$ cat src/rtl/btpipe_traffic_pkg.sv
// Shared encodings and the LFSR step for the BTPipe traffic engine.
// Pure definitions; no timing or flow-control behaviour of its own.
package btpipe_traffic_pkg;
   localparam logic [1:0] MODE_CNT  = 2'd0;
   localparam logic [1:0] MODE_LFSR = 2'd1;
   localparam logic [1:0] MODE_ALT  = 2'd2;

   localparam logic [31:0] LFSR_POLY = 32'h8020_0003;
   localparam logic [31:0] ALT_A     = 32'hAAAA_AAAA;
   localparam logic [31:0] ALT_5     = 32'h5555_5555;

   // Galois form, shifting right: the bit falling out selects the feedback.
   function automatic logic [31:0] lfsr_step(input logic [31:0] s);
      lfsr_step = s[0] ? ((s >> 1) ^ LFSR_POLY) : (s >> 1);
   endfunction
endpackage

$ cat src/rtl/btpipe_pattern_gen.sv
// Pattern source: registered word for the current index, one word per advance.
// Word updates the cycle after advance/load_mode; holds while advance is low.
module btpipe_pattern_gen
   import btpipe_traffic_pkg::*;
#(
   parameter int          DATA_W    = 128,
   parameter logic [31:0] LFSR_SEED = 32'h0000_0001
) (
   input  logic              sys_clk,
   input  logic              rstn,
   input  logic              clear,
   input  logic              load_mode,
   input  logic [1:0]        mode,
   input  logic              advance,
   output logic [DATA_W-1:0] word
);
   localparam int LANES = DATA_W / 32;

   logic [1:0]        mode_q, mode_n;
   logic [31:0]       cnt_q, cnt_n;
   logic [31:0]       lfsr_q, lfsr_n;
   logic              par_q, par_n;
   logic [31:0]       lane_s, lane_w;
   logic [DATA_W-1:0] word_n, word_rst;

   // All three pattern states advance together, so a mode change at load
   // time still lands on the correct index for the new pattern.
   always_comb begin
      mode_n = load_mode ? mode : mode_q;
      cnt_n  = cnt_q;
      lfsr_n = lfsr_q;
      par_n  = par_q;
      lane_s = lfsr_q;
      for (int i = 0; i < LANES; i++) lane_s = lfsr_step(lane_s);
      if (advance) begin
         cnt_n  = cnt_q + 32'(LANES);
         lfsr_n = lane_s;
         par_n  = !par_q;
      end
      word_n   = '0;
      word_rst = '0;
      lane_w   = lfsr_n;
      for (int i = 0; i < LANES; i++) begin
         word_rst[i*32 +: 32] = 32'(i);
         case (mode_n)
            MODE_LFSR: begin
               word_n[i*32 +: 32] = lane_w;
               lane_w = lfsr_step(lane_w);
            end
            MODE_ALT: word_n[i*32 +: 32] = par_n ? ALT_5 : ALT_A;
            default:  word_n[i*32 +: 32] = cnt_n + 32'(i);
         endcase
      end
   end

   always_ff @(posedge sys_clk) begin
      if (!rstn || clear) begin
         mode_q <= MODE_CNT;
         cnt_q  <= '0;
         lfsr_q <= LFSR_SEED;
         par_q  <= 1'b0;
         word   <= word_rst;
      end else begin
         mode_q <= mode_n;
         cnt_q  <= cnt_n;
         lfsr_q <= lfsr_n;
         par_q  <= par_n;
         word   <= word_n;
      end
   end
endmodule

$ cat src/rtl/btpipe_traffic_engine.sv
// BTPipe traffic source (F2P write side) and checker (P2F read side) with status counters.
// Write enable is combinational from gen_full (no overflow); reads stop once len are issued; status is registered.
module btpipe_traffic_engine
   import btpipe_traffic_pkg::*;
#(
   parameter int          DATA_W    = 128,
   parameter int          CNT_W     = 32,
   parameter logic [31:0] LFSR_SEED = 32'h0000_0001
) (
   input  logic              sys_clk,
   input  logic              rstn,
   input  logic              cfg_clear,
   input  logic [1:0]        cfg_mode,
   input  logic [CNT_W-1:0]  cfg_len,
   input  logic              cfg_gen_en,
   input  logic              cfg_chk_en,
   output logic              gen_wr_en,
   output logic [DATA_W-1:0] gen_din,
   input  logic              gen_full,
   output logic              chk_rd_en,
   input  logic [DATA_W-1:0] chk_dout,
   input  logic              chk_valid,
   input  logic              chk_empty,
   output logic [CNT_W-1:0]  gen_count,
   output logic [CNT_W-1:0]  gen_cycles,
   output logic              gen_done,
   output logic [CNT_W-1:0]  chk_count,
   output logic [CNT_W-1:0]  chk_cycles,
   output logic [CNT_W-1:0]  err_count,
   output logic [CNT_W-1:0]  first_err_idx,
   output logic              chk_done
);
   localparam logic [1:0]       ST_IDLE = 2'd0;
   localparam logic [1:0]       ST_RUN  = 2'd1;
   localparam logic [1:0]       ST_DONE = 2'd2;
   localparam logic [CNT_W-1:0] ALL1    = '1;
   localparam logic [CNT_W-1:0] ONE     = CNT_W'(1);

   logic [1:0]        gen_state, chk_state;
   logic [CNT_W-1:0]  gen_len_q, chk_len_q, chk_issued;
   logic [CNT_W-1:0]  gen_inc, chk_inc;
   logic              gen_load, chk_load, chk_hit, chk_bad, chk_last, last_issued, cyc_run;
   logic [DATA_W-1:0] exp_word;

   assign gen_load  = (gen_state == ST_IDLE) && cfg_gen_en;
   assign gen_wr_en = (gen_state == ST_RUN) && cfg_gen_en && !gen_full;
   assign gen_inc   = gen_count + ONE;
   assign gen_done  = (gen_state == ST_DONE);

   always_ff @(posedge sys_clk) begin
      if (!rstn || cfg_clear) begin
         gen_state  <= ST_IDLE;
         gen_len_q  <= '0;
         gen_count  <= '0;
         gen_cycles <= '0;
      end else begin
         case (gen_state)
            ST_IDLE: if (cfg_gen_en) begin
               gen_state <= ST_RUN;
               gen_len_q <= cfg_len;
            end
            ST_RUN: begin
               gen_cycles <= gen_cycles + ONE;
               if (gen_wr_en) begin
                  gen_count <= gen_inc;
                  if ((gen_len_q != '0) && (gen_inc == gen_len_q)) gen_state <= ST_DONE;
               end
            end
            ST_DONE: if (!cfg_gen_en) gen_state <= ST_IDLE;
            default: gen_state <= ST_IDLE;
         endcase
      end
   end

   btpipe_pattern_gen #(.DATA_W(DATA_W), .LFSR_SEED(LFSR_SEED)) u_gen_pat (
      .sys_clk(sys_clk), .rstn(rstn), .clear(cfg_clear), .load_mode(gen_load),
      .mode(cfg_mode), .advance(gen_wr_en), .word(gen_din)
   );

   // Data returned while RUN is checked even if cfg_chk_en has since dropped.
   assign chk_load    = (chk_state == ST_IDLE) && cfg_chk_en;
   assign last_issued = (chk_len_q != '0) && (chk_issued == chk_len_q);
   assign chk_rd_en   = (chk_state == ST_RUN) && cfg_chk_en && !chk_empty && !last_issued;
   assign chk_hit     = chk_valid && (chk_state == ST_RUN);
   assign chk_bad     = chk_hit && (chk_dout != exp_word);
   assign chk_inc     = chk_count + ONE;
   assign chk_last    = (chk_len_q != '0) && (chk_inc == chk_len_q);
   assign chk_done    = (chk_state == ST_DONE);

   always_ff @(posedge sys_clk) begin
      if (!rstn || cfg_clear) begin
         chk_state     <= ST_IDLE;
         chk_len_q     <= '0;
         chk_issued    <= '0;
         chk_count     <= '0;
         chk_cycles    <= '0;
         err_count     <= '0;
         first_err_idx <= ALL1;
         cyc_run       <= 1'b0;
      end else begin
         if (chk_rd_en) chk_issued <= chk_issued + ONE;
         if (chk_hit || cyc_run) chk_cycles <= chk_cycles + ONE;
         if (chk_hit) begin
            chk_count <= chk_inc;
            cyc_run   <= !chk_last;
         end
         if (chk_bad) begin
            if (err_count != ALL1) err_count <= err_count + ONE;
            if (first_err_idx == ALL1) first_err_idx <= chk_count;
         end
         case (chk_state)
            ST_IDLE: if (cfg_chk_en) begin
               chk_state <= ST_RUN;
               chk_len_q <= cfg_len;
            end
            ST_RUN:  if (chk_hit && chk_last) chk_state <= ST_DONE;
            ST_DONE: if (!cfg_chk_en) chk_state <= ST_IDLE;
            default: chk_state <= ST_IDLE;
         endcase
      end
   end

   btpipe_pattern_gen #(.DATA_W(DATA_W), .LFSR_SEED(LFSR_SEED)) u_chk_pat (
      .sys_clk(sys_clk), .rstn(rstn), .clear(cfg_clear), .load_mode(chk_load),
      .mode(cfg_mode), .advance(chk_hit), .word(exp_word)
   );
endmodule

$ cat config.mk
export PLATFORM = asap7
export DESIGN_NAME = btpipe_traffic_engine
export DESIGN_NICKNAME = d
export VERILOG_FILES = /design/src/rtl/btpipe_traffic_pkg.sv /design/src/rtl/btpipe_pattern_gen.sv /design/src/rtl/btpipe_traffic_engine.sv
export SDC_FILE = /design/constraint.sdc
export NUM_CORES = 1
export LEC_CHECK = 0
export ABC_AREA = 1
export BUFFER_PORTS_ARGS = -buffer_cell BUFx2_ASAP7_75t_R
export CAP_MARGIN = 0
export CORE_UTILIZATION = 46
export CORNER = BC
export DETAILED_ROUTE_END_ITERATION = 10
export PLACE_DENSITY = 0.7
export SYNTH_ARGS = -nofsm -noshare
export SYNTH_HDL_FRONTEND = slang
export SYNTH_SLANG_ARGS = --single-unit
$ cat constraint.sdc
# times in ps, capacitances in fF
create_clock -name sys_clk -period 280 [get_ports sys_clk]
set_input_delay 14 -clock sys_clk [delete_from_list [all_inputs] [get_ports sys_clk]]
set_output_delay 14 -clock sys_clk [all_outputs]
set_load 5 [all_outputs]
# [After elaboration in Yosys (flattened, before gate mapping)]
# Index checks and enable logic that the tools add are counted.
# W data, S select, Z words.
[classes] n_mux=45 reduce_logical=33 bitwise_logic=14 eq_ne=21 add_sub_neg=14
[op_table] cell="$mux W32" count=24
[op_table] cell="$pmux W32 S2" count=8
[op_table] cell="$add A32 B1 Y32 const B" count=8
[op_table] cell="$add A32 B2 Y32 const B" count=4
[op_table] cell="$ne A128 B128 Y1" count=1
[op_table] cell="$eq A32 B32 Y1" count=3
[op_table] cell="$add A32 B3 Y32 const B" count=2
[op_table] cell="$reduce_bool A32 Y1" count=2
[op_table] cell="$not A3 Y4" count=14
[op_table] cell="$eq A32 B32 Y1 const B" count=1
[op_table] cell="$ne A32 B32 Y1 const B" count=1
[op_table] cell="$mux W2" count=9
[op_table] cell="$logic_and A1 B1 Y1" count=13
[op_table] cell="$pmux W2 S3" count=2
[op_table] cell="$ne A2 B2 Y1 const B" count=5
[op_table] cell="$reduce_and A2 Y1" count=5
[op_table] cell="$eq A2 B1 Y1 const B" count=4
[op_table] cell="$eq A2 B2 Y1 const B" count=4
[op_table] cell="$logic_not A1 Y1" count=7
[op_table] cell="$logic_not A2 Y1" count=2
[op_table] cell="$ne A2 B1 Y1 const B" count=2
[op_table] cell="$reduce_and A4 Y1" count=1
[op_table] cell="$reduce_and A3 Y1" count=1
[op_table] cell="$logic_or A1 B1 Y1" count=2
[op_table] cell="$mux W1" count=2
[totals] inputBits=170 out_inout_bits=324 wordCells=149 ff_bits=683

# [Depth between registers and ports, before layout]
# Gate-level depths: netlist of run 1.
[logic_depth] ltp_word=18 mapped_depth=18 depth_no_buf=17

# [Cells and area by module]
# A second synthesis of run 1 with hierarchy kept.
[hier_totals] cells_unflattened=4384 area_unflattened_um2=550.103
[modules_own_cells] mod="btpipe_traffic_engine" instances=1 area_per_inst_um2=301.937 cells_per_inst=2448
[modules_own_cells] mod="btpipe_pattern_gen (u_gen_pat)" instances=1 area_per_inst_um2=125.840 cells_per_inst=983
[modules_own_cells] mod="btpipe_pattern_gen (u_chk_pat)" instances=1 area_per_inst_um2=122.326 cells_per_inst=953

# [Worst setup path after synthesis of run 1]
# Ideal clock, no wire load.
[synth_path] path_type="flip-flop to flip-flop" from="register chk_count[0]" to="register chk_state[1]" stages_incl_launch_ff=17 setup_ps=11.6 synth_period_minus_slack_ps=287.8 arrival_time_ps=276.2 slack_ps=-7.8 n_path_buf=0 path_cell_list="DFFHQNx1 NOR2x2 NAND2x1 NOR2x1 NAND2x2 NOR2x1 INVx1 NAND2x1 XOR2x2 NAND2x1 NOR2x1 NAND2x1 NOR2x1 NAND3x1 INVx1 NAND2x1 AOI21x1"
[synth_between] elab_chain_cells=6
[synth_rtl] item="from (decl)" line="btpipe_traffic_engine.sv:27" source="output logic [CNT_W-1:0] chk_count,"
[synth_rtl] item="from (signal assigned)" line="btpipe_traffic_engine.sv:104" source="chk_count <= chk_inc;"
[synth_rtl] item="$add A32 B1 Y32" line="btpipe_traffic_engine.sv:86" source="assign chk_inc = chk_count + ONE;"
[synth_rtl] item="$eq A32 B32 Y1" line="btpipe_traffic_engine.sv:87" source="assign chk_last = (chk_len_q != '0) && (chk_inc == chk_len_q);"
[synth_rtl] item="$logic_and A1 B1 Y1" line="btpipe_traffic_engine.sv:87"
[synth_rtl] item="$logic_and A1 B1 Y1" line="btpipe_traffic_engine.sv:116" source="ST_RUN: if (chk_hit && chk_last) chk_state <= ST_DONE;"
[synth_rtl] item="$ne A2 B1 Y1 (no source line)"
[synth_rtl] item="$reduce_and A3 Y1 (no source line)"
[synth_rtl] item="to (signal assigned)" line="btpipe_traffic_engine.sv:116"
[synth_rtl] item="to (signal assigned)" line="btpipe_traffic_engine.sv:117" source="ST_DONE: if (!cfg_chk_en) chk_state <= ST_IDLE;"
[synth_rtl] item="to (signal assigned)" line="btpipe_traffic_engine.sv:118" source="default: chk_state <= ST_IDLE;"
[synth_rtl] item="to (decl)" line="btpipe_traffic_engine.sv:39" source="logic [1:0] gen_state, chk_state;"
# Every way passes these cells.
# A chain may end at the register's enable or synchronous reset.

# [Final worst setup path of run 1]
[layout_path] from="register chk_count[5]" to="register chk_state[1]"
# The elaborated chain is that of the path after synthesis.

==> results of run 1 <==
==> per-stage QoR <==
step,setup TNS (ps),power (mW)
2_1_floorplan,-79.3,4.73
3_3_place_gp,0,4.93
3_5_place_dp,-0.822,4.94
4_1_cts,-5.64,7.83
5_1_grt,-271,7.98
6_report,0,7.82
==> power breakdown <==
| part | internal, mW | switching (mW) | leakage (nW) |
|---|---|---|---|
| Clock | 1.51 | 1.41 | 15.9 |
| Combinational | 0.481 | 0.623 | 305 |
| Sequential | 3.75 | 0.0463 | 111 |
==> layout by cell type (no fill, tap or decap), types with 18 or more instances in the layout <==
master and n:
AOI21x1 376, NOR2x1 475, OAI21x1 74, NAND2x1 368
OR2x2 18, XNOR2x2 94, DFFHQNx1 654, AND2x2 170
NAND2x2 26, NOR3x1 22, NAND3x1 132, AND4x1 41
AND3x1 162, BUFx2 690, INVx1 557, BUFx3 244
BUFx16f 35, BUFx6f 37, OA21x2 218, DFFHQNx2 25
OR4x1 32, OA211x2 35, AO21x1 209, AND5x1 18
XOR2x2 261
==> path summary, 6_finish.rpt <==
path / start / to / slack [ps]
max: chk_count[5]$_SDFFE_PP0P_ / chk_state[1]$_SDFFE_PP0P_ / 1
min: cfg_len[16] / chk_len_q[16]$_SDFFE_PP0P_ / 7
max reg2reg: chk_count[5]$_SDFFE_PP0P_ / chk_state[1]$_SDFFE_PP0P_ / 1
min reg2reg: chk_cycles[17]$_SDFFE_PP0P_ / chk_cycles[17]$_SDFFE_PP0P_ / 40
==> state kept, by name, indices dropped and copies added, names as in the netlist, 30 cells and up <==
signal and cells:
u_chk_pat.cnt_q 30, gen_count 32, u_chk_pat.word 128, u_gen_pat.cnt_q 30
chk_cycles 32, u_gen_pat.lfsr_q 32, gen_cycles 32, u_gen_pat.word 128
err_count 32, chk_len_q 32, gen_len_q 32, chk_count 32
first_err_idx 32, u_chk_pat.lfsr_q 32, chk_issued 32
==> timing repair <==
item,in CTS,in global routing
hold endpoints to repair,112,0
endpoints found under the setup margin,5,124
gates resized for setup,34,68
hold buffers,196,0
setup buffers,18,59
gates cloned,1,4
pin swaps,7,69
==> layer usage <==
layer / up-vias / GRT usage / routed length [µm]
M1: 15162 / - / -
M2: 20877 / 0.262 / 4870
M3: 2015 / 0.231 / 6220
M4: 375 / 0.0291 / 1220
M5: 2 / 0.0227 / 417
M6: 2 / 0 / 0
M7: - / 0 / 4
==> layout make-up <==
class                   count  area [µm²]  share of cell area
multi-input cells        2790         304               0.480
flip-flops and latches    679         198               0.313
repair buffers            981        79.8               0.126
inverters                 576        25.6              0.0403
clock buffers              52        14.5              0.0229
well taps                 316        9.21              0.0145
clock inverters            16        2.45             0.00386
==> worst max-delay path, cell delays in order (launching register included) <==
cell and delay [ps]:
DFFHQNx1 47, BUFx3 18, NOR2x2 9, NAND2x1 12, NOR2x2 16, NAND2x2 18
BUFx3 16, XOR2x2 25, XOR2x2 25, NAND2x1 7, NOR2x1 8, AND3x1 22
NAND3x1 13, INVx1 10, NAND2x1 8, AOI21x1 9
==> kinds of logic (layout without fill, tap and decap cells) <==
logic type / after synthesis / in the layout / share of synthesized area
and+or+nand+nor: 1511 / 1511 / 0.271
DFF: 679 / 679 / 0.366
buffers and inverters: 770 / 1625 / 0.0740
AOI/OAI and AO/OA: 923 / 923 / 0.183
xor gates and xnor gates: 356 / 356 / 0.106
==> impl_metrics.py, run 1 <==
metrics = {
    "sta": {
        "finalHoldViolCount": 0,
        "whs_ps": 7.43,
        "worstMarginPinSlew_ps": 196,
        "drv_slew": 0,
        "period_share": 0.996,
        "slew_headroom": 0.389,
        "finalSetupViolations": 0,
        "min_period_ps": 279,
        "fmax_ghz": 3.59,
        "setup_slack_ps": 1.25,
        "rsz0062_at_grt": "yes",
        "finalClockSkew_ps": 9.61,
    },
    "worst_hold_path": {
        "hold_class": "in -> reg",
        "hold_path_depth": 6,
    },
    "placement": {
        "postPlaceCellArea_um2": 592,
        "gp_congestion": 0.596,
        "dp_slack_ps": -0.822,
        "io_buffers": 493,
        "hpwl_mm": 9.88,
        "placedCellCount": 5067,
    },
    "synthesis": {
        "synthArstFlopShare": 0,
        "ys_ff_latch": 679,
        "synth_common_cells": "679 x DFFHQNx1, 567 x INVx1, 484 x NOR2x1",
        "synth_top_area_share": 0.366,
        "dominantRegCellSynth": "DFFHQNx1",
        "synth_fp_nets": 4409,
        "yosys.area.top_type": "DFFHQNx1",
        "netlist_top_cells_area": "DFFHQNx1 37%, AOI21x1 8.1%, NOR2x1 7.8%, XOR2x2 7.7%, NAND2x1 6.2%",
        "synthDistinctLibCells": 41,
        "yosys_warnings": 1,
        "synth.avg_cell_area_um2": 0.127,
        "synth_area_um2": 540,
        "synth_cells": 4239,
        "yosysMostFrequentCell": "DFFHQNx1",
        "ys_seq_area_frac": 0.366,
    },
    "clock_network": {
        "root_buffer": "BUFx8",
        "htreeDepth": 2,
        "clock_sinks": 679,
        "cts_tree": "done",
        "clk_pin_slew_ps": 14,
        "clk_latency_ps": 78,
        "cts_buffers": 38,
        "clock_path_buffers": 3,
    },
    "worst_setup_path": {
        "worstSetupEndpointType": "flip-flop",
        "worst_setup_path_start_kind": "flip-flop",
        "worstPathMaxFanout": 4,
        "worstPathRequired_ps": 346,
        "reg2reg_depth": 15,
        "path_class": "reg -> reg",
        "arrival_ps": 345,
    },
    "grt": {
        "grt.total_usage": 0.112,
        "grt_first_pass_wirelength_mm": 19.0,
        "grt_max_degree": 71,
        "gr-total-overflow": 0,
        "first_global_vias": 35082,
    },
    "floorplan": {
        "core_area_um2": 1160,
        "die_area_um2": 1320,
        "initial_core_util": 0.464,
        "die_w_um": 36.3,
        "num_rows": 126,
        "chipHeight_um": 36.3,
        "ios": 494,
    },
    "detailed_routing": {
        "vias": 38433,
        "drtIter0Drc": 729,
        "wl_per_cell_um": 2.35,
        "dr.pass1.iters": 4,
        "via_per_inst": 7.10,
        "route.detailed.drc": 0,
        "drt.antenna.violating_nets": 0,
        "wl_mm": 12.7,
    },
    "cells_and_area": {
        "antenna_cells": 0,
        "syn2layout_area_growth_pct": 17.4,
        "drive_gt1_frac": 0.382,
        "fin_cells": 5410,
        "postLayoutCellArea_um2": 634,
        "nFillCells": 5831,
        "final_util": 0.545,
        "final_nets": 5236,
    },
    "status": {
        "outcome": "finished clean",
    },
    "power_and_ir_drop": {
        "vdd_ir_drop_max_mv": 6.52,
        "power.leakage_nw": 432,
        "powerDensity_nw_per_um2": 12300,
    },
    "flow_run": {
        "drv_cap": 0,
    },
}
No activity file was read; power rests on OpenSTA's default activity.
==> run 2, diff against run 1 <==
ABC_AREA = default   (was 1)
==> impl_metrics.py, run 2 <==
metrics = {
    "worst_setup_path": {
        "path_class": "reg -> reg",
        "worst_setup_path_start_kind": "flip-flop",
        "reg2reg_slack_ps": -26,
        "timing.rr.start": "u_gen_pat.cnt_q[3]$_SDFF_PP0_",
        "endpoint": "u_gen_pat.word[59]$_SDFF_PP0_",
        "reg2reg_depth": 10,
        "worstPathMaxFanout": 4,
        "arrival_ps": 372,
        "critical_path.reg2reg.endpoint": "u_gen_pat.word[59]$_SDFF_PP0_",
        "worstSetupEndpointType": "flip-flop",
        "startpoint": "u_gen_pat.cnt_q[3]$_SDFF_PP0_",
        "worstPathRequired_ps": 346,
    },
    "sta": {
        "finalSetupViolations": 134,
        "finalHoldViolCount": 0,
        "fmax_ghz": 3.27,
        "rsz0062_at_grt": "yes",
        "worstMarginPinSlew_ps": 137,
        "fin_tns_setup_ps": -1901,
        "whs_ps": 2.46,
        "finalClockSkew_ps": 10.1,
        "drv_slew": 0,
        "min_period_ps": 306,
        "slew_headroom": 0.573,
        "setup_slack_ps": -25.7,
        "period_share": 1.09,
    },
    "placement": {
        "dp_slack_ps": -34.5,
        "hpwl_mm": 9.06,
        "io_buffers": 493,
        "gp_congestion": 0.599,
        "postPlaceCellArea_um2": 527,
    },
    "power_and_ir_drop": {
        "powerDensity_nw_per_um2": 13200,
        "p_int_mw": 5.66,
        "vdd_ir_drop_max_mv": 7.11,
        "combPwrFrac": 0.112,
        "power.leakage_nw": 422,
        "switching_share": 0.239,
        "p_switching_mw": 1.78,
        "p_clk_frac": 0.381,
        "seqPwrFrac": 0.508,
    },
    "clock_network": {
        "clk_pin_slew_ps": 17,
        "clk_latency_ps": 77,
        "clock_sinks": 679,
        "cts_tree": "done",
        "clock_path_buffers": 3,
        "cts_buffers": 36,
        "root_buffer": "BUFx8",
        "htreeDepth": 2,
    },
    "cells_and_area": {
        "drive_gt1_frac": 0.511,
        "final_common_cell": "DFFHQNx1",
        "postLayoutCellArea_um2": 563,
        "syn2layout_area_growth_pct": 23.2,
        "reg_top3": "u_chk_pat.word: 128 flops, u_gen_pat.word: 128 flops",
        "nFillCells": 5055,
        "final_nets": 4543,
        "final_cell_mix": "673 x DFFHQNx1, 666 x BUFx2, 408 x BUFx3, 359 x INVx1, 265 x OA21x2",
        "antenna_cells": 0,
    },
    "grt": {
        "grt_first_pass_wirelength_mm": 17.1,
        "first_global_vias": 30673,
        "gr-total-overflow": 0,
        "grt_max_degree": 70,
        "grt.total_usage": 0.120,
    },
    "floorplan": {
        "core_area_um2": 986,
        "initial_core_util": 0.464,
        "chipHeight_um": 33.5,
        "ios": 494,
        "num_rows": 116,
        "die_area_um2": 1120,
        "die_w_um": 33.5,
    },
    "synthesis": {
        "ys_seq_area_frac": 0.433,
        "synth.avg_cell_area_um2": 0.135,
        "synth_xor_area_frac": 0.113,
        "synth_fp_nets": 3555,
        "yosys_warnings": 1,
        "synthAdderAreaFrac": 0,
        "dominantRegCellSynth": "DFFHQNx1",
        "synth_compound_area_frac": 0.159,
        "synth_top_area_share": 0.433,
        "synth_common_cells": "679 x DFFHQNx1, 360 x INVx1, 265 x OA21x2",
        "synth_cells": 3385,
        "ys_ff_latch": 679,
        "synthSimpleGateAreaFrac": 0.232,
        "synth_area_um2": 457,
        "synthArstFlopShare": 0,
        "synth_comb_area_leader": "simple AND/OR/NAND/NOR gates",
        "netlist_top_cells_area": "DFFHQNx1 43%, XNOR2x2 8.3%, OA21x2 5.9%, AND2x2 4.3%, AO21x1 3.8%",
        "yosys.area.top_type": "DFFHQNx1",
        "synthDistinctLibCells": 37,
        "yosysMostFrequentCell": "DFFHQNx1",
    },
    "detailed_routing": {
        "drtIter0Drc": 726,
        "dr.pass1.iters": 4,
        "route.detailed.drc": 0,
        "wl_mm": 11.7,
        "drt.antenna.violating_nets": 0,
        "vias": 33752,
        "via_per_inst": 7.20,
        "wl_per_cell_um": 2.49,
    },
    "worst_hold_path": {
        "hp-start": "cfg_mode[1]",
        "hold_class": "in -> reg",
    },
    "flow_run": {
        "drv_cap": 0,
    },
    "status": {
        "outcome": "finished, violations left",
        "violations": "setup timing",
    },
}
## run 2: cell types whose count changed in the layout (fill, tap and decap cells not counted), moves of 142 or more
cell     previous run  this run
INVx1             557       359
BUFx3             244       408
NOR2x1            475       154
AOI21x1           376        25
XNOR2x2            94       236
NAND2x1           368       194
XOR2x2            261        84
## run 2: kinds of logic (layout without fill, tap and decap cells)
logic type | after synthesis | after routing
flops | 679 | 679
buf+inv | 530 | 1539
simple gates | 1164 | 1167
xor+xnor | 323 | 323
compound gates | 689 | 689
## run 2: worst min-delay path by stage
stage,to,slack (ps),depth (start not counted)
6_report,u_gen_pat.mode_q[1]$_SDFF_PP0_,2,6
5_1_grt,chk_len_q[0]$_SDFFE_PP0P_,0.4,5
4_1_cts,chk_len_q[0]$_SDFFE_PP0P_,0.1,5
3_5_place_dp,gen_len_q[9]$_SDFFE_PP0P_,38,2
3_3_place_gp,gen_len_q[9]$_SDFFE_PP0P_,38,2
2_1_floorplan,gen_state[0]$_SDFFE_PP0P_,20,1
## run 2: per-stage QoR
step | power [mW] | instances | utilization
detailed placement | 4.66 | 4398 | 0.534
global placement | 4.66 | 4398 | 0.534
global route | 7.57 | 4688 | 0.571
floorplan | 4.45 | 3385 | -
CTS | 7.44 | 4659 | 0.567
finish | 7.43 | 4688 | 0.571
## run 2: power by group through the flow
stage	clock (mW)	sequential, mW	combinational (mW)
after CTS	2.84	3.78	0.821
after global routing	2.95	3.77	0.859
final	2.83	3.77	0.830
after detailed placement	0	3.90	0.759
after global placement	0	3.90	0.757
after floorplan	0	3.90	0.550
## run 2: repair_timing
action | in CTS | in global routing
gates cloned | 4 | 2
pin swaps | 63 | 81
endpoints found under the hold margin | 106 | 1
endpoints found under the setup margin | 151 | 202
resized for setup | 39 | 31
setup buffers | 24 | 28
hold buffers | 171 | 1
## run 2: per-layer routing
| layer | global-route usage | up-vias | routed length (µm) |
|---|---|---|---|
| M5 | 0.0198 | 0 | 327 |
| M2 | 0.277 | 18261 | 4390 |
| M7 | 0 | - | 0 |
| M4 | 0.0255 | 365 | 1090 |
| M3 | 0.259 | 1907 | 5860 |
| M6 | 0 | 0 | 0 |
| M1 | - | 13219 | - |
## run 2: cell type report
cell class	count	area (µm²)	share of cell area
sequential	679	198	0.352
timing repair buffer	1117	91.1	0.162
inverter	360	15.8	0.0280
multi-input combinational	2179	234	0.415
clock inverter	13	1.69	0.00300
clock buffer	49	14.3	0.0254
tap	291	8.49	0.0151
## run 2: critical path: stages, from the launching register on
cell and delay, ps:
DFFHQNx1 39, OR2x2 19, OR5x1 37, OR4x1 33
OR5x1 39, OR2x2 25, BUFx6f 14, OR3x1 23
XOR2x2 26, AO21x2 19, OA21x2 17
==> run 3, diff against run 2 <==
SYNTH_HIERARCHICAL = 1   (was default)
SYNTH_MINIMUM_KEEP_SIZE = 0   (was default)
clock period = 270 ps   (was 280 ps; I/O delays follow)
==> impl_metrics.py, run 3 <==
metrics = {
    "worst_setup_path": {
        "endpoint": "chk_rd_en",
        "worstPathMaxFanout": 2,
        "timing.rr.start": "gen_count[0]$_SDFFE_PP0P_",
        "worst_setup_path_start_kind": "flip-flop",
        "worstSetupEndpointType": "output port",
        "arrival_ps": 278,
        "reg2reg_slack_ps": -16,
        "critical-path-max-stage-delay_ps": 45,
        "worstPathRequired_ps": 257,
        "cpMaxStageDelayCell": "DFFHQNx1",
        "path_cells": "XNOR2x2 -> AND4x1 -> AND5x1 -> AND5x1 -> AO31x2 -> BUFx6f -> INVx3 -> BUFx6f",
        "startpoint": "chk_len_q[31]$_SDFFE_PP0P_",
        "path_class": "reg -> out",
        "reg2reg_depth": 9,
        "critical_path.reg2reg.endpoint": "gen_state[1]$_SDFFE_PP0P_",
    },
    "cells_and_area": {
        "postLayoutCellArea_um2": 582,
        "final_common_cell": "DFFHQNx1",
        "syn2layout_area_growth_pct": 20.5,
        "fin_cells": 4883,
        "final_nets": 4727,
        "drive_gt1_frac": 0.492,
        "final_cell_mix": "678 x DFFHQNx1, 673 x BUFx2, 519 x INVx1, 302 x XNOR2x2, 300 x BUFx3",
        "final_util": 0.560,
        "antenna_cells": 0,
        "reg_top3": "u_chk_pat/word: 128 flops, u_gen_pat/word: 128 flops",
    },
    "synthesis": {
        "synth_area_um2": 483,
        "synth_top_area_share": 0.410,
        "synthAdderAreaFrac": 0,
        "synthSimpleGateAreaFrac": 0.230,
        "synthDistinctLibCells": 44,
        "ys_seq_area_frac": 0.410,
        "synth_fp_nets": 3842,
        "yosys_warnings": 34,
        "yosysMostFrequentCell": "DFFHQNx1",
        "netlist_top_cells_area": "DFFHQNx1 41%, XNOR2x2 10%, OA21x2 5.8%, INVx1 4.8%, AND2x2 3.8%",
        "synth_common_cells": "679 x DFFHQNx1, 529 x INVx1, 302 x XNOR2x2",
        "yosys.area.top_type": "DFFHQNx1",
        "synth_xor_area_frac": 0.123,
        "dominantRegCellSynth": "DFFHQNx1",
        "synth_cells": 3672,
        "synth.avg_cell_area_um2": 0.131,
        "synth_comb_area_leader": "simple AND/OR/NAND/NOR gates",
        "synth_compound_area_frac": 0.159,
        "ys_ff_latch": 679,
        "synthArstFlopShare": 0,
    },
    "clock_network": {
        "clock_path_buffers": 3,
        "htreeDepth": 2,
        "cts_buffers": 38,
        "clk_pin_slew_ps": 17,
        "root_buffer": "BUFx8",
        "cts_tree": "done",
        "clock_sinks": 679,
        "clk_latency_ps": 76,
    },
    "detailed_routing": {
        "wl_per_cell_um": 2.56,
        "dr.pass1.iters": 4,
        "route.detailed.drc": 0,
        "drtIter0Drc": 850,
        "wl_m4_mm": 1.52,
        "route.m3.wl_mm": 5.82,
        "drt.antenna.violating_nets": 0,
        "wl_mm": 12.5,
        "vias": 36186,
        "via_per_inst": 7.41,
        "wl_m2_mm": 4.73,
    },
    "grt": {
        "grt_max_degree": 65,
        "gr-total-overflow": 0,
        "grt_first_pass_wirelength_mm": 18.2,
        "first_global_vias": 32374,
        "grt.total_usage": 0.121,
    },
    "sta": {
        "setup_slack_ps": -21.7,
        "finalSetupViolations": 124,
        "fmax_ghz": 3.43,
        "worstMarginPinSlew_ps": 191,
        "period_share": 1.08,
        "drv_slew": 0,
        "fin_tns_setup_ps": -791,
        "min_period_ps": 292,
        "slew_headroom": 0.403,
        "finalClockSkew_ps": 8.33,
        "rsz0062_at_grt": "yes",
        "finalHoldViolCount": 0,
    },
    "status": {
        "outcome": "finished, violations left",
        "violations": "setup timing",
    },
    "floorplan": {
        "die_area_um2": 1180,
        "num_rows": 119,
        "die_w_um": 34.4,
        "chipHeight_um": 34.4,
        "ios": 494,
        "initial_core_util": 0.465,
        "core_area_um2": 1040,
    },
    "power_and_ir_drop": {
        "power.leakage_nw": 431,
        "powerDensity_nw_per_um2": 13400,
        "vdd_ir_drop_max_mv": 9.81,
    },
    "placement": {
        "hpwl_mm": 9.66,
        "io_buffers": 493,
        "dp_slack_ps": -24.1,
        "gp_congestion": 0.619,
        "placedCellCount": 4592,
        "postPlaceCellArea_um2": 544,
    },
    "worst_hold_path": {
        "hold_class": "in -> reg",
        "hold_path_depth": 6,
    },
    "flow_run": {
        "drv_cap": 0,
    },
}
## run 3: cell types whose count changed after synthesis, sizes merged, moves of 20 or more
| cell | previous run | this run |
|---|---|---|
| INV | 360 | 530 |
| XNOR2 | 239 | 305 |
| AND4 | 27 | 79 |
| NAND2 | 196 | 163 |
| OR3 | 141 | 173 |
| OR4 | 115 | 92 |
| NOR2 | 158 | 136 |
| AND5 | 10 | 30 |
| AO21 | 199 | 179 |
| XOR2 | 84 | 64 |
## run 3: worst min path at each step
stage,startpoint,to
after CTS,cfg_clear,u_chk_pat/par_q$_SDFF_PP0_
final,cfg_clear,u_chk_pat/par_q$_SDFF_PP0_
after detailed placement,cfg_len[29],gen_len_q[29]$_SDFFE_PP0P_
after global routing,cfg_clear,u_chk_pat/par_q$_SDFF_PP0_
after global placement,cfg_len[29],chk_len_q[29]$_SDFFE_PP0P_
after floorplan,rstn,u_chk_pat/cnt_q[2]$_SDFF_PP0_
## run 3: final cells by class
| type | count | area [µm²] |
|---|---|---|
| Fill cell | 5124 | 457 |
| Sequential cell | 679 | 198 |
| Multi-Input combinational cell | 2281 | 251 |
| Clock inverter | 12 | 2.20 |
| Timing Repair Buffer | 1027 | 83.9 |
| Tap cell | 298 | 8.69 |
| Clock buffer | 56 | 15.0 |
| Inverter | 530 | 23.5 |
## run 3: timing repair
| item | in CTS | in global routing |
|---|---|---|
| cloned | 3 | 8 |
| setup buffers | 17 | 21 |
| hold buffers | 175 | 0 |
| endpoints found under the setup margin | 184 | 240 |
| pin swaps | 55 | 62 |
| resized for setup | 43 | 75 |
| endpoints found under the hold margin | 101 | 0 |
## run 3: kinds of logic (layout without fill, tap and decap cells)
| logic type | count (synthesis) | count (layout) |
|---|---|---|
| XOR/XNOR | 369 | 369 |
| AND/OR/NAND/NOR | 1202 | 1203 |
| flip-flops | 679 | 679 |
| AO/OA/AOI/OAI | 709 | 709 |
| buffers and inverters | 713 | 1625 |
## run 3: layer usage
layer,share of wire,GRT usage,vias to the layer above
M1,-,-,13903
M2,0.38,0.292,19471
M3,0.47,0.238,2421
M4,0.12,0.0364,375
M5,0.034,0.0257,14
M6,0.0013,0.00161,2
M7,0,0,-
## run 3: worst max-delay path, delay by kind of cell (launching register included)
kind | cells | cell delay, ps
XOR/XNOR | 1 | 24
AND/OR/NAND/NOR | 3 | 76
AO/OA/AOI/OAI | 1 | 20
flip-flops | 1 | 45
buffers and inverters | 3 | 31
## run 3: where the power goes
| part | switching (mW) | internal (mW) |
|---|---|---|
| clock network | 1.43 | 1.59 |
| logic | 0.420 | 0.455 |
| registers | 0.0398 | 3.87 |
## run 3: per-stage QoR
step / hold WS (ps) / power (mW)
after global routing: 0.717 / 7.95
after global placement: 37.3 / 4.82
after CTS: 0.0385 / 7.80
after floorplan: 13.5 / 4.64
after detailed placement: 37.6 / 4.82
final: 4.82 / 7.81
